## config.mk

```make
export PLATFORM = ihp-sg13g2
export DESIGN_NAME = rggen_bus_initiator_flat
export DESIGN_NICKNAME = d
export VERILOG_FILES = /design/src/rtl/rggen_rtl_pkg.sv /design/src/rtl/rggen_bus_if.sv /design/src/rtl/rggen_bus_initiator.sv /design/src/flat_wrapper.sv
export SDC_FILE = /design/constraint.sdc
export NUM_CORES = 1
export LEC_CHECK = 0
export BUFFER_PORTS_ARGS = -buffer_cell sg13g2_buf_4
export CORE_ASPECT_RATIO = 0.5
export CORE_MARGIN = 25
export CORE_UTILIZATION = 40
export DETAILED_ROUTE_END_ITERATION = 16
export PLACE_DENSITY_LB_ADDON = 0.25
export SYNTH_ARGS = -nofsm -noshare
export SYNTH_HDL_FRONTEND = slang
export SYNTH_SLANG_ARGS = --single-unit
```

## constraint.sdc

```tcl
create_clock -name i_clk -period 2.14 [get_ports i_clk]
set_input_delay 0.214 -clock i_clk [delete_from_list [all_inputs] [get_ports i_clk]]
set_output_delay 0.214 -clock i_clk [all_outputs]
set_load 0.02 [all_outputs]
```

## src/rtl/rggen_rtl_pkg.sv

```systemverilog
// rggen_rtl_pkg: access and status encodings shared by rggen bus initiators, adapters and register blocks.
package rggen_rtl_pkg;
   typedef enum logic [1:0] {
      RGGEN_POSTED_WRITE = 2'b01,
      RGGEN_READ         = 2'b10,
      RGGEN_WRITE        = 2'b11
   } rggen_access;
   typedef enum logic [1:0] {
      RGGEN_OKAY         = 2'b00,
      RGGEN_EXOKAY       = 2'b01,
      RGGEN_SLAVE_ERROR  = 2'b10,
      RGGEN_DECODE_ERROR = 2'b11
   } rggen_status;
endpackage

```

## src/rtl/rggen_bus_if.sv

```systemverilog
// rggen_bus_if: request/response register bus between an initiator and rggen register blocks.
interface rggen_bus_if #(
   parameter int ADDRESS_WIDTH = 8,
   parameter int BUS_WIDTH     = 32
)();
   logic                          valid;
   rggen_rtl_pkg::rggen_access    access;
   logic [ADDRESS_WIDTH-1:0]      address;
   logic [BUS_WIDTH-1:0]          write_data;
   logic [BUS_WIDTH/8-1:0]        strobe;
   logic                          ready;
   rggen_rtl_pkg::rggen_status    status;
   logic [BUS_WIDTH-1:0]          read_data;
   modport master (
      output valid, access, address, write_data, strobe,
      input  ready, status, read_data
   );
   modport slave (
      input  valid, access, address, write_data, strobe,
      output ready, status, read_data
   );
endinterface

```

## src/rtl/rggen_bus_initiator.sv

```systemverilog
// rggen_bus_initiator: single-outstanding initiator turning valid/ready commands into rggen_bus_if
// transfers and returning the captured status/read data on a valid/ready response port.
module rggen_bus_initiator
   import rggen_rtl_pkg::*;
#(
   parameter int ADDRESS_WIDTH  = 8,
   parameter int BUS_WIDTH      = 32,
   parameter int TIMEOUT_CYCLES = 0
)(
   input  logic                     i_clk,
   input  logic                     i_rst_n,
   input  logic                     i_cmd_valid,
   output logic                     o_cmd_ready,
   input  rggen_access              i_cmd_access,
   input  logic [ADDRESS_WIDTH-1:0] i_cmd_address,
   input  logic [BUS_WIDTH-1:0]     i_cmd_write_data,
   input  logic [BUS_WIDTH/8-1:0]   i_cmd_strobe,
   output logic                     o_rsp_valid,
   input  logic                     i_rsp_ready,
   output rggen_status              o_rsp_status,
   output logic [BUS_WIDTH-1:0]     o_rsp_read_data,
   output logic                     o_timeout,
   rggen_bus_if.master              bus_if
);
   localparam logic [1:0] IDLE = 2'd0, REQUEST = 2'd1, RESPONSE = 2'd2;
   logic [1:0]               state;
   logic [1:0]               access;
   logic [ADDRESS_WIDTH-1:0] address;
   logic [BUS_WIDTH-1:0]     write_data;
   logic [BUS_WIDTH/8-1:0]   strobe;
   logic [1:0]               status;
   logic                     cmd_ack;
   logic                     bus_ack;
   // cmd_ready sees rsp_ready combinationally so a new command can follow a consumed response with no gap
   assign o_cmd_ready = (state == IDLE) || ((state == RESPONSE) && i_rsp_ready);
   assign cmd_ack     = i_cmd_valid && o_cmd_ready;
   assign bus_ack     = (state == REQUEST) && bus_if.ready;
   always_ff @(posedge i_clk) begin
      if (!i_rst_n) begin
         state           <= IDLE;
         access          <= '0;
         address         <= '0;
         write_data      <= '0;
         strobe          <= '0;
         status          <= '0;
         o_rsp_read_data <= '0;
      end else begin
         if (cmd_ack) begin
            state      <= REQUEST;
            access     <= i_cmd_access;
            address    <= i_cmd_address;
            write_data <= i_cmd_write_data;
            strobe     <= i_cmd_strobe;
         end else if (bus_ack) begin
            state <= RESPONSE;
         end else if ((state == RESPONSE) && i_rsp_ready) begin
            state <= IDLE;
         end
         if (bus_ack) begin
            status          <= bus_if.status;
            o_rsp_read_data <= (access == RGGEN_READ) ? bus_if.read_data : '0;
         end
      end
   end
   assign bus_if.valid      = state == REQUEST;
   assign bus_if.access     = rggen_access'(access);
   assign bus_if.address    = address;
   assign bus_if.write_data = write_data;
   assign bus_if.strobe     = strobe;
   assign o_rsp_valid       = state == RESPONSE;
   assign o_rsp_status      = rggen_status'(status);
   if (TIMEOUT_CYCLES == 0) begin : g_no_timeout
      assign o_timeout = 1'b0;
   end else begin : g_timeout
      localparam int            CW    = $clog2(TIMEOUT_CYCLES + 1);
      localparam logic [CW-1:0] LIMIT = CW'(TIMEOUT_CYCLES);
      logic [CW-1:0] count;
      always_ff @(posedge i_clk) begin
         if (!i_rst_n || cmd_ack)
            count <= '0;
         else if ((state == REQUEST) && !bus_if.ready && (count != LIMIT))
            count <= count + 1'b1;
      end
      assign o_timeout = (state == REQUEST) && (count >= LIMIT);
   end
`ifdef RGGEN_ENABLE_SVA
   ap_request_stable: assert property (@(posedge i_clk) disable iff (!i_rst_n)
      bus_if.valid && !bus_if.ready |=> bus_if.valid &&
      $stable({bus_if.access, bus_if.address, bus_if.write_data, bus_if.strobe}));
   ap_response_stable: assert property (@(posedge i_clk) disable iff (!i_rst_n)
      o_rsp_valid && !i_rsp_ready |=> o_rsp_valid && $stable({o_rsp_status, o_rsp_read_data}));
   ap_single_outstanding: assert property (@(posedge i_clk) disable iff (!i_rst_n)
      !(bus_if.valid && o_rsp_valid));
`endif
endmodule

```

## src/flat_wrapper.sv

```systemverilog
// flat-port wrapper written by rule: the top's interface ports become plain ports
module rggen_bus_initiator_flat import rggen_rtl_pkg::*;
#(
   parameter int ADDRESS_WIDTH  = 8,
   parameter int BUS_WIDTH      = 32,
   parameter int TIMEOUT_CYCLES = 0
)
  (i_clk, i_rst_n, i_cmd_valid, o_cmd_ready, i_cmd_access, i_cmd_address, i_cmd_write_data, i_cmd_strobe, o_rsp_valid, i_rsp_ready, o_rsp_status, o_rsp_read_data, o_timeout, bus_if_valid, bus_if_access, bus_if_address, bus_if_write_data, bus_if_strobe, bus_if_ready, bus_if_status, bus_if_read_data);
  rggen_bus_if #(.ADDRESS_WIDTH(ADDRESS_WIDTH), .BUS_WIDTH(BUS_WIDTH)) bus_if_i ();
  input  logic i_clk;
  input  logic i_rst_n;
  input  logic i_cmd_valid;
  output logic o_cmd_ready;
  input  rggen_access i_cmd_access;
  input  logic [ADDRESS_WIDTH-1:0] i_cmd_address;
  input  logic [BUS_WIDTH-1:0] i_cmd_write_data;
  input  logic [BUS_WIDTH/8-1:0] i_cmd_strobe;
  output logic o_rsp_valid;
  input  logic i_rsp_ready;
  output rggen_status o_rsp_status;
  output logic [BUS_WIDTH-1:0] o_rsp_read_data;
  output logic o_timeout;
  output wire logic [$bits(bus_if_i.valid)-1:0] bus_if_valid;
  output wire logic [$bits(bus_if_i.access)-1:0] bus_if_access;
  output wire logic [$bits(bus_if_i.address)-1:0] bus_if_address;
  output wire logic [$bits(bus_if_i.write_data)-1:0] bus_if_write_data;
  output wire logic [$bits(bus_if_i.strobe)-1:0] bus_if_strobe;
  input wire logic [$bits(bus_if_i.ready)-1:0] bus_if_ready;
  input wire logic [$bits(bus_if_i.status)-1:0] bus_if_status;
  input wire logic [$bits(bus_if_i.read_data)-1:0] bus_if_read_data;
  assign bus_if_valid = bus_if_i.valid;
  assign bus_if_access = bus_if_i.access;
  assign bus_if_address = bus_if_i.address;
  assign bus_if_write_data = bus_if_i.write_data;
  assign bus_if_strobe = bus_if_i.strobe;
  assign bus_if_i.ready = bus_if_ready;
  assign bus_if_i.status = bus_if_status;
  assign bus_if_i.read_data = bus_if_read_data;
  rggen_bus_initiator #(.ADDRESS_WIDTH(ADDRESS_WIDTH), .BUS_WIDTH(BUS_WIDTH), .TIMEOUT_CYCLES(TIMEOUT_CYCLES)) u_core (.i_clk(i_clk), .i_rst_n(i_rst_n), .i_cmd_valid(i_cmd_valid), .o_cmd_ready(o_cmd_ready), .i_cmd_access(i_cmd_access), .i_cmd_address(i_cmd_address), .i_cmd_write_data(i_cmd_write_data), .i_cmd_strobe(i_cmd_strobe), .o_rsp_valid(o_rsp_valid), .i_rsp_ready(i_rsp_ready), .o_rsp_status(o_rsp_status), .o_rsp_read_data(o_rsp_read_data), .o_timeout(o_timeout), .bus_if(bus_if_i));
endmodule
```

=== After elaboration in Yosys (flattened, before gate mapping) ===
Index checks and enable logic that the tools add are counted.
Widths: inputs -> output; s select.

* Equal/unequal tests: 3
* Muxes and demuxes: 4
* Bitwise gates (word level): 1
* Reduce and logical (&&, ||, !) cells: 8

{| class="wikitable"
|+ Operators by type and width
! operator !! number
|-
| $mux 32 || 1
|-
| $eq 2x2->1 const B || 2
|-
| $mux 2 || 2
|-
| $logic_and 1x1->1 || 3
|-
| $reduce_bool 3->1 || 1
|-
| $eq 2x1->1 const B || 1
|-
| $logic_not 2->1 || 1
|-
| $reduce_bool 2->1 || 1
|-
| $reduce_or 2->1 || 1
|-
| $logic_or 1x1->1 || 1
|-
| $mux 1 || 1
|-
| $not 1->1 || 1
|}

* Bits in registers: 82
* Bits of input ports: 85
* Output and inout port bits: 84
* Word-level logic and storage cells: 24

=== Logic depth before layout (Yosys ltp) ===
Gate-level depths: netlist of the first run.

* Word-level depth: 5
* Mapped depth: 5
* Mapped depth without buffers: 3

=== Least setup slack after synthesis of the first run ===
Ideal clock, no wire load.

* Path type: flip-flop to flip-flop
* Start: register u_core.access[1] (netlist: u_core.bus_if.access[1])
* End: register u_core.o_rsp_read_data[30]
* Setup time: 0.128 ns
* Arrival time: 0.685 ns
* Setup slack: 1.327 ns
* Cell stages (with the launch flop): 5
* Path buffers: 1
* Clock period less this slack: 0.813 ns
* Path through: dfrbpq_1 > nor2b_2 > buf_2 > nand3_1 > o21ai_1

* Word-level cells in the longest chain between the ends: 2

{| class="wikitable"
|+ Ends and longest elaborated chain
! what !! line !! source
|-
| start: declaration || rggen_bus_initiator.sv:27 || <nowiki>logic [1:0] access;</nowiki>
|-
| start signal: assignment || rggen_bus_initiator.sv:50 || <nowiki>access <= i_cmd_access;</nowiki>
|-
| $eq 2x2->1 || rggen_bus_initiator.sv:61 || <nowiki>o_rsp_read_data <= (access == RGGEN_READ) ? bus_if.read_data : '0;</nowiki>
|-
| $mux 32 || rggen_bus_initiator.sv:61 ||
|-
| end signal: assignment || rggen_bus_initiator.sv:61 ||
|-
| end: declaration || rggen_bus_initiator.sv:21 || <nowiki>output logic [BUS_WIDTH-1:0] o_rsp_read_data,</nowiki>
|}

No other way between the ends.
A chain may end at the register's enable or synchronous reset.

=== Final worst setup path of the first run ===
* Start: register u_core.state[0]
* End: register u_core.write_data[12] (netlist: u_core.bus_if.write_data[12])

* Word-level cells in the longest chain between the ends: 4

{| class="wikitable"
|+ Ends and longest elaborated chain
! what !! line !! source
|-
| start: declaration || rggen_bus_initiator.sv:26 || <nowiki>logic [1:0] state;</nowiki>
|-
| start signal: assignment || rggen_bus_initiator.sv:40 || <nowiki>state <= IDLE;</nowiki>
|-
| start signal: assignment || rggen_bus_initiator.sv:49 || <nowiki>state <= REQUEST;</nowiki>
|-
| start signal: assignment || rggen_bus_initiator.sv:55 || <nowiki>state <= RESPONSE;</nowiki>
|-
| $eq 2x2->1 || rggen_bus_initiator.sv:35 || <nowiki>assign o_cmd_ready = (state == IDLE) || ((state == RESPONSE) && i_rsp_ready);</nowiki>
|-
| $logic_and 1x1->1 || rggen_bus_initiator.sv:35 ||
|-
| $logic_or 1x1->1 (*) || rggen_bus_initiator.sv:35 ||
|-
| $logic_and 1x1->1 (*) || rggen_bus_initiator.sv:36 || <nowiki>assign cmd_ack = i_cmd_valid && o_cmd_ready;</nowiki>
|-
| end signal: assignment || rggen_bus_initiator.sv:52 || <nowiki>write_data <= i_cmd_write_data;</nowiki>
|-
| end: declaration || rggen_bus_initiator.sv:29 || <nowiki>logic [BUS_WIDTH-1:0] write_data;</nowiki>
|}

Every way passes the cells marked *; elsewhere a longest branch is shown, timed or not.

==> key figures, run 1 <==
Layout
  • Commonest non-fill, non-tap cells in the layout: 167 x buf_4, 82 x dfrbpq_1, 82 x tiehi
  • Share of cells above drive strength 1: 0.2754
  • Most common cell after layout, fill and taps aside: buf_4
  • Fin nets: 752
  • Area delta synth->final: 53.59%
  • Final instance area: 10630 um^2
  • Post-Layout Cell Count: 679
  • # diodes: 0

Detailed routing
  • WL/cell: 25.44 um
  • Wire length on Metal4: 91 um
  • Via Count: 3493
  • # DRC: 0
  • Via-to-Cell Ratio: 5.144
  • Post-Route WL: 17.28 mm
  • Metal2 wire length: 10.02 mm
  • Drt first pass iters: 4
  • DRT antenna net count: 0
  • Metal3 WL: 7.166 mm
  • Initial DRC count: 215

GRT
  • Total track usage: 0.06721
  • First-pass GRT wire length: 25.06 mm
  • Total grt overflow: 0
  • Initial antenna violation count: 0
  • Vias in the first global route: 3592
  • Pin count of the biggest net entering global routing: 17

STA
  • Final hold slack: 0.08290 ns
  • Final min period: 1.330 ns
  • Worst Skew: 0.006614 ns
  • Setup_tns: 0 ns
  • Slew margin rel.: 0.8709
  • Final cycle utilization of the critical path: 0.6213
  • RSZ-0062 raised after global routing: no
  • # setup viols final: 0
  • Slew Viols, Final: 0
  • Final hold vios: 0
  • Pins over their fanout limit: 1
  • Final worst setup slack: 0.8104 ns
  • Worst slew pin tran: 0.3237 ns
  • Max frequency: 0.7521 GHz

Placement
  • GP Congestion: 0.5387
  • Pre-CTS setup slack: 0.7639 ns
  • Post-DP HPWL: 14.39 mm
  • Total placed instance area: 9809 um^2
  • Port Buffer Count: 167
  • DP Cell Count: 648

Yosys
  • Largest family of logic cells by synthesized area: simple AND/OR/NAND/NOR gates
  • Ys Warns: 1
  • Simple-Gate Fraction of Synth Area: 0.2256
  • Compound-Gate Fraction of Synth Area: 0.1077
  • Ys flop type: dfrbpq_1
  • XOR/XNOR Fraction of Synth Area: 0
  • Register area share after synthesis: 0.5802
  • Post-synthesis mux area share: 0
  • Number of synthesized register bits: 82
  • Mapped Cells: 382
  • Syn Std Cell Area: 6924 um^2
  • Netlist cell types: 19
  • Syn Area/Cell: 18.13 um^2

Floorplan
  • Tapcells: 0
  • Die Height: 143.0 um
  • FP Rows: 24
  • Core area: 16810 um^2
  • Initial core utilization: 0.4119
  • Die Area: 33760 um^2
  • Chip Width: 236.1 um
  • I/O Pins: 169

Clock network
  • CTS tree: built
  • Total CTS buffers: 17
  • CTS clk-pin slew, worst paths: 0.03 ns
  • Clk sinks: 82
  • H-tree depth: 4
  • Hold buffer count at cts: 0
  • Root Buffer: buf_8
  • Clock buffer depth: 2
  • Clock Latency Late Sink: 0.29 ns
  • Cts repair resizes: 0
  • Setup bufs post-CTS: 0

Worst setup path
  • Cell family with most CP delay: buffers and inverters
  • Flop2flop setup slack: 0.81 ns
  • Critical setup path kind: register to register
  • WP buf/inv: 3
  • CP Launch Type: register
  • Max FO, Critical Path: 8
  • CP max-delay cell: dfrbpq_1
  • Critical-path cell list: nor2b_2 > buf_1 > buf_1 > buf_1 > nand4_1 > o21ai_1
  • CP endpoint kind: register
  • Crit path top cell by count: buf_1
  • Critical path's largest stage delay: 0.23 ns
  • Critical path required time: 2.30 ns
  • Worst EP arrival: 1.49 ns

Power
  • Leak: 467.5 nW
  • VDD IR max: 13.95 mV
  • Pwr dens: 394.1 nW/um^2

Hold path
  • Min-Delay Path Class: primary input to register

Run
  • Number of max-cap violations: 0

Status
  • Status: finished with violations
  • Failing checks: max-fanout violations
-- cell usage after synthesis, types with 2 or more instances --
| cell | number | area, um^2 |
|---|---|---|
| dfrbpq_1 | 82 | 4017 |
| nand4_1 | 46 | 500.8 |
| buf_2 | 12 | 108.9 |
| nand3_1 | 66 | 598.8 |
| nand2_1 | 48 | 348.4 |
| buf_8 | 14 | 330.2 |
| buf_1 | 18 | 130.6 |
| nor2b_2 | 2 | 25.40 |
| nor2b_1 | 4 | 36.29 |
| o21ai_1 | 81 | 734.8 |
-- power breakdown --
group	switching, mW	internal [mW]
clock	0.511	1.14
sequential	0.0249	2.15
combinational	0.187	0.176
total	0.723	3.47
-- cell type report --
cell class                      count  area, um^2
Multi-Input combinational cell    253        2308
Sequential cell                    82        4017
Clock buffer                       17       749.3
Tie cell                           83       602.4
Fill cell                         882        6174
Timing Repair Buffer              230        2881
Clock inverter                     14       76.20
-- worst min-delay path, stage by stage --
cell and delay (ns):
buf_4 0.06, nand4_1 0.03, o21ai_1 0.04
-- worst paths after layout --
kind                              from                           end  cells past startpoint
min                i_cmd_write_data[5]   u_core.bus_if.write_data[5]                      3
max reg2reg            u_core.state[0]  u_core.bus_if.write_data[12]                      6
max                    u_core.state[0]  u_core.bus_if.write_data[12]                      6
min reg2reg  u_core.o_rsp_read_data[7]     u_core.o_rsp_read_data[7]                      2
-- kinds of logic after synthesis --
group	count (synthesis)
and+or+nand+nor	171
DFF	82
AOI/OAI and AO/OA	82
other	2
buffers and inverters	45
-- layer usage --
metal,global-route usage,share of wire,vias to the layer above
Metal5,0,0,-
Metal4,0,0.0053,0
Metal3,0.1020,0.41,27
Metal2,0.1760,0.58,1537
Metal1,-,-,1929
-- sequential cells by signal (all words and copies together) (netlist names) --
signal / flops
u_core.bus_if.access: 2
u_core.state: 2
u_core.bus_if.write_data: 32
u_core.bus_if.strobe: 4
u_core.bus_if.address: 8
u_core.o_rsp_status: 2
u_core.o_rsp_read_data: 32
-- stage by stage --
| stage | power [mW] | utilization |
|---|---|---|
| final | 4.191 | 0.6327 |
| after global routing | 4.325 | 0.6327 |
| after CTS | 4.224 | 0.6327 |
| after detailed placement | 2.563 | 0.5835 |
| after global placement | 2.559 | 0.5835 |
| after floorplan | 2.384 | - |
No activity file was read; power rests on OpenSTA's default activity.
==> run 2, diff against run 1 <==
==> constraint.sdc (replaced) <==
create_clock -name i_clk -period 1.4 [get_ports i_clk]
set_input_delay 0.14 -clock i_clk [delete_from_list [all_inputs] [get_ports i_clk]]
set_output_delay 0.14 -clock i_clk [all_outputs]
set_load 0.02 [all_outputs]
==> run 2 against run 1 <==
Against the previous run:
- the run still ends with max-fanout violations unresolved
- design area is 6.8% higher
- wire length up 8.8%
- clock power is 53% higher
- die area unchanged
- largest power group unchanged
==> key figures, run 2 (synthesized netlist as in run 1, its figures left out) <==
Detailed routing
  • Drt first pass iters: 4 (unchanged)
  • DRT antenna net count: 0 (unchanged)
  • Initial DRC count: 305 (+42%)
  • Via Count: 3724 (+6.6%)
  • Post-Route WL: 18.79 mm (+8.8%)
  • # DRC: 0 (unchanged)
  • Via-to-Cell Ratio: 5.137 (-0.15%)
  • WL/cell: 25.92 um (+1.9%)

GRT
  • Total grt overflow: 0 (unchanged)
  • Total track usage: 0.07476 (+0.007552)
  • Initial antenna violation count: 0 (unchanged)
  • Pin count of the biggest net entering global routing: 17 (unchanged)
  • First-pass GRT wire length: 27.92 mm (+11%)
  • Vias in the first global route: 3894 (+8.4%)

Power
  • Pwr dens: 573.3 nW/um^2 (+45%)
  • VDD IR max: 25.02 mV (+79%)
  • Leak: 437.0 nW (-6.5%)
  • Tot Pwr: 6.511 mW (+55%)

Worst setup path
  • Max FO, Critical Path: 7 (-1)
  • Critical path's largest stage delay: 0.22 ns (about the same)
  • RR Endpoint: u_core.bus_if.write_data[0]
  • Critical setup path kind: register to output pin
  • R2R cell count: 5 (-1)
  • CP max-delay cell: dfrbpq_1
  • Flop2flop setup slack: 0.29 ns (-0.52 ns)
  • WP buf/inv: 2 (-1)
  • R2R Path Start: u_core.state[0]
  • CP Launch Type: register
  • Cell family with most CP delay: buffers and inverters
  • Worst EP arrival: 1.07 ns (-0.42 ns)
  • Critical-path cell list: nand2b_2 > buf_1 > nor2b_1 > buf_4
  • Critical path required time: 1.26 ns (-1.04 ns)
  • CP endpoint kind: output pin

Hold path
  • Min-delay src: i_cmd_strobe[2]
  • Min-Delay Path Class: primary input to register
  • WHS Endpoint: u_core.bus_if.strobe[2]
  • Hold-critical path depth: 3 (unchanged)

Layout
  • Register area: 4017 um^2 (unchanged)
  • Fin nets: 798 (+6.1%)
  • Biggest regs: u_core.bus_if.write_data (32), u_core.o_rsp_read_data (32), u_core.bus_if.address (8)
  • Area of the multi-input gates: 2308 um^2 (unchanged)
  • Commonest non-fill, non-tap cells in the layout: 167 x buf_4, 82 x dfrbpq_1, 82 x tiehi
  • # diodes: 0 (unchanged)
  • Most common cell after layout, fill and taps aside: buf_4
  • Fillers: 829 (-6.0%)
  • Area delta synth->final: 64.05%
  • Share of cells above drive strength 1: 0.2676 (-0.007819)

Placement
  • GP Congestion: 0.5393 (+0.11%)
  • Port Buffer Count: 167 (unchanged)
  • Post-DP HPWL: 14.89 mm (+3.5%)

Floorplan
  • Chip Width: 236.1 um (unchanged)
  • Die Area: 33760 um^2 (unchanged)
  • Initial core utilization: 0.4119 (unchanged)
  • I/O Pins: 169 (unchanged)
  • Tapcells: 0 (unchanged)
  • Die Height: 143.0 um (unchanged)
  • Core area: 16810 um^2 (unchanged)
  • FP Rows: 24 (unchanged)

STA
  • Final hold vios: 0 (unchanged)
  • RSZ-0062 raised after global routing: no
  • Slew margin rel.: 0.9250 (+0.05411)
  • Final min period: 1.206 ns
  • # setup viols final: 0 (unchanged)
  • Final hold slack: 0.01408 ns (-0.06881 ns)
  • Max frequency: 0.8294 GHz
  • Final cycle utilization of the critical path: 0.8612
  • Slew Viols, Final: 0 (unchanged)
  • Worst slew pin tran: 0.1881 ns (-0.1357 ns)
  • Worst Skew: 0.005004 ns (-0.001610 ns)
  • Setup_tns: 0 ns (unchanged)
  • Pins over their fanout limit: 1 (unchanged)

Clock network
  • H-tree depth: 4 (unchanged)
  • Clock buffer depth: 2 (unchanged)
  • Total CTS buffers: 17 (unchanged)
  • Clk sinks: 82 (unchanged)
  • Clock Latency Late Sink: 0.29 ns (about the same)
  • Root Buffer: buf_8
  • CTS tree: built
  • CTS clk-pin slew, worst paths: 0.03 ns (about the same)

Status
  • Status: finished with violations
  • Failing checks: max-fanout violations

Run
  • Number of max-cap violations: 0 (unchanged)
==> run 2: what timing repair did <==
item | in CTS | in global routing
hold endpoints to repair | 36 | 4
setup buffers | 0 | 0
hold buffers | 36 | 4
resized for setup | 0 | 0
==> run 2: cell type report <==
type                            count  area share
Multi-Input combinational cell    253      0.2032
Sequential cell                    82      0.3537
Clock inverter                     14    0.006709
Clock buffer                       17     0.06597
Timing Repair Buffer              276      0.3174
Tie cell                           83     0.05304
==> run 2: metal layers <==
layer | up-vias | global-route usage | wire (um)
Metal5 | - | 0 | 0
Metal2 | 1628 | 0.2055 | 11110
Metal3 | 70 | 0.1060 | 7292
Metal4 | 0 | 0 | 386
Metal1 | 2026 | - | -
==> run 2: worst max-delay path by stage <==
| stage | slack, ns | endpoint | cells after the start | start |
|---|---|---|---|---|
| after floorplan | 0.59 | u_core.o_rsp_read_data[30] | 4 | u_core.bus_if.access[1] |
| after global placement | 0.31 | u_core.bus_if.write_data[2] | 6 | i_cmd_valid |
| after global routing | 0.11 | o_cmd_ready | 4 | u_core.state[1] |
| after detailed placement | 0.30 | u_core.bus_if.write_data[5] | 6 | i_cmd_valid |
| after CTS | 0.19 | o_cmd_ready | 4 | u_core.state[1] |
| final | 0.19 | o_cmd_ready | 4 | u_core.state[1] |
==> run 2: metrics by stage <==
| stage | std cells | util | setup slack [ns] | cell area, um^2 |
|---|---|---|---|---|
| finish | 725 | 0.6757 | 0.1943 | 11360 |
| global route | 725 | 0.6757 | 0.1061 | 11360 |
| CTS | 721 | 0.6718 | 0.1909 | 11290 |
| detailed placement | 654 | 0.5878 | 0.2973 | 9879 |
| global placement | 654 | 0.5878 | 0.3138 | 9879 |
| floorplan | 463 | - | 0.5866 | 7512 |
==> run 2: tightest hold or removal path, cell delays in order <==
cell and delay [ns]:
buf_4 0.06, nand4_1 0.04, o21ai_1 0.04
==> run 2: report_power, final <==
group | internal (mW) | switching, mW
sequential | 3.29 | 0.0400
clock | 1.74 | 0.794
combinational | 0.337 | 0.308
total | 5.37 | 1.14
==> run 3, diff against run 2 <==
--- a/config.mk
+++ b/config.mk
@@ -6,9 +6,11 @@
 export NUM_CORES = 1
 export LEC_CHECK = 0
 export BUFFER_PORTS_ARGS = -buffer_cell sg13g2_buf_4
+export CELL_PAD_IN_SITES_DETAIL_PLACEMENT = 1
+export CELL_PAD_IN_SITES_GLOBAL_PLACEMENT = 1
 export CORE_ASPECT_RATIO = 0.5
 export CORE_MARGIN = 25
-export CORE_UTILIZATION = 40
+export CORE_UTILIZATION = 38
 export DETAILED_ROUTE_END_ITERATION = 16
 export PLACE_DENSITY_LB_ADDON = 0.25
 export SYNTH_ARGS = -nofsm -noshare
==> run 3 against run 2 <==
Against the previous run:
- the flow still finishes with violations (max-fanout violations)
- core utilization down 2.6 points
- clock skew down 0.00076 ns
- critical path depth up 1
- total power up 0.10%
- largest power group unchanged
- non-clock buffer count down 8
- sequential share of layout area up 0.50 points
- highest routed layer unchanged
- first-iteration DRC count down 16%
- count of clock-buffer cells in the layout unchanged
- setup slack better by 0.0060 ns
==> key figures, run 3 (synthesized netlist as in run 1, its figures left out) <==
Status
  • Status: finished with violations
  • Failing checks: max-fanout violations

Layout
  • Final core utilization: 0.6494 (-0.02632)
  • Biggest regs: u_core.bus_if.write_data (32), u_core.o_rsp_read_data (32), u_core.bus_if.address (8)
  • Fin nets: 790 (-1.0%)
  • Most common cell after layout, fill and taps aside: buf_4
  • Fillers: 1118 (+35%)
  • Share of cells above drive strength 1: 0.2720 (+0.004380)
  • # diodes: 0 (unchanged)
  • Commonest non-fill, non-tap cells in the layout: 167 x buf_4, 82 x dfrbpq_1, 82 x tiehi
  • Area delta synth->final: 61.74%
  • Register area: 4017 um^2 (unchanged)
  • Area of the multi-input gates: 2308 um^2 (unchanged)

Hold path
  • Min-Delay Path Class: primary input to register

Clock network
  • Clock buffer depth: 2 (unchanged)
  • CTS clk-pin slew, worst paths: 0.03 ns (about the same)
  • Root Buffer: buf_8
  • Setup bufs post-CTS: 0 (unchanged)
  • H-tree depth: 4 (unchanged)
  • CTS tree: built
  • Total CTS buffers: 17 (unchanged)
  • Hold buffer count at cts: 24 (-33%)
  • Clk sinks: 82 (unchanged)
  • Clock Latency Late Sink: 0.30 ns (about the same)
  • Cts repair resizes: 0 (unchanged)

Power
  • Leak: 396.2 nW (-9.3%)
  • Combinational power share: 0.099 (about the same)
  • VDD IR max: 12.05 mV (-52%)
  • Sw Share: 0.1787 (+0.003143)
  • Switch Pwr: 1.164 mW (+1.9%)
  • Clock share of power: 0.390 (about the same)
  • Pwr dens: 582.0 nW/um^2 (+1.5%)
  • Int Pwr: 5.353 mW (-0.28%)
  • Sequential group share of total power: 0.511 (about the same)

Floorplan
  • Chip Width: 240.9 um (+2.0%)
  • FP Rows: 24 (unchanged)
  • Die Height: 145.4 um (+1.7%)
  • Core area: 17240 um^2 (+2.6%)
  • Die Area: 35040 um^2 (+3.8%)
  • Initial core utilization: 0.4015 (-0.01040)
  • Tapcells: 0 (unchanged)
  • I/O Pins: 169 (unchanged)

Detailed routing
  • # DRC: 0 (unchanged)
  • WL/cell: 28.96 um (+12%)
  • Via Count: 3801 (+2.1%)
  • DRT antenna net count: 0 (unchanged)
  • Post-Route WL: 20.77 mm (+11%)
  • Initial DRC count: 256 (-16%)
  • Via-to-Cell Ratio: 5.301 (+3.2%)
  • Drt first pass iters: 4 (unchanged)

Placement
  • Pre-CTS setup slack: 0.2929 ns (-0.004484 ns)
  • Post-DP HPWL: 15.97 mm (+7.2%)
  • Port Buffer Count: 167 (unchanged)
  • GP Congestion: 0.5382 (-0.20%)

Worst setup path
  • Cell family with most CP delay: buffers and inverters
  • WP buf/inv: 2 (unchanged)
  • CP endpoint kind: register
  • CP Launch Type: register
  • Critical path required time: 1.55 ns (+0.29 ns)
  • CP max-delay cell: buf_1
  • Critical path's largest stage delay: 0.23 ns (about the same)
  • Crit path top cell by count: buf_1
  • Worst EP arrival: 1.35 ns (+0.28 ns)
  • Critical-path cell list: nand2b_2 > buf_1 > buf_1 > nand4_1 > o21ai_1
  • Critical setup path kind: register to register
  • Max FO, Critical Path: 8 (+1)

STA
  • # setup viols final: 0 (unchanged)
  • Final min period: 1.200 ns (-0.006009 ns)
  • Final worst setup slack: 0.2004 ns (+0.006009 ns)
  • RSZ-0062 raised after global routing: no
  • Final cycle utilization of the critical path: 0.8569 (-0.004292)
  • Pins over their fanout limit: 1 (unchanged)
  • Final hold vios: 0 (unchanged)
  • Slew margin rel.: 0.9139 (-0.01115)
  • Slew Viols, Final: 0 (unchanged)
  • Max frequency: 0.8336 GHz (+0.50%)
  • Worst Skew: 0.004249 ns (-0.0007554 ns)
  • Setup_tns: 0 ns (unchanged)
  • Final hold slack: 0.01721 ns (+0.003127 ns)
  • Worst slew pin tran: 0.2160 ns (+0.02794 ns)

GRT
  • Initial antenna violation count: 0 (unchanged)
  • First-pass GRT wire length: 31.23 mm (+12%)
  • Pin count of the biggest net entering global routing: 17 (unchanged)
  • Vias in the first global route: 4150 (+6.6%)
  • Total track usage: 0.07892 (+0.004152)
  • Total grt overflow: 0 (unchanged)

Run
  • Number of max-cap violations: 0 (unchanged)
==> run 3: cell types whose count changed in the layout (fill, tap and decap cells not counted), sizes merged <==
cell         previous run  this run
dlygate4sd3            40        27
buf                   253       258
==> run 3: routing by layer <==
| metal | wire (um) | global-route usage |
|---|---|---|
| Metal2 | 12610 | 0.2191 |
| Metal4 | 210 | 0.0009883 |
| Metal5 | 0 | 0 |
| Metal3 | 7945 | 0.1079 |
==> run 3: worst paths after layout <==
kind | start | endpoint | slack (ns) | cells after the start
worst max register to register | u_core.state[1] | u_core.bus_if.address[6] | 0.20 | 5
worst min register to register | u_core.o_rsp_status[1] | u_core.o_rsp_status[1] | 0.29 | 2
worst min-delay path | bus_if_read_data[18] | u_core.o_rsp_read_data[18] | 0.02 | 3
worst max-delay path | u_core.state[1] | u_core.bus_if.address[6] | 0.20 | 5
==> run 3: metrics by stage <==
stage	std cells	instance area (um^2)	total power, mW
detailed placement	659	9932	3.945
finish	717	11200	6.518
global placement	659	9932	3.930
CTS	714	11150	6.552
global route	717	11200	6.723
floorplan	463	7512	3.643
==> run 3: worst min-delay path: stages <==
cell	delay [ns]
buf_4	0.06
nand3_1	0.03
o21ai_1	0.05
==> run 3: power by group through the flow <==
stage / clock network, mW / logic, mW / registers [mW]
finish: 2.54 / 0.643 / 3.33
floorplan: 0 / 0.242 / 3.40
CTS: 2.59 / 0.634 / 3.33
detailed placement: 0 / 0.585 / 3.36
global placement: 0 / 0.573 / 3.36
global route: 2.68 / 0.700 / 3.34
==> run 3: final cells by class <==
cell class | instances | share of cell area
Sequential cell | 82 | 0.3587
Timing Repair Buffer | 268 | 0.3077
Multi-Input combinational cell | 253 | 0.2061
Clock buffer | 17 | 0.06691
Tie cell | 83 | 0.05379
Clock inverter | 14 | 0.006805
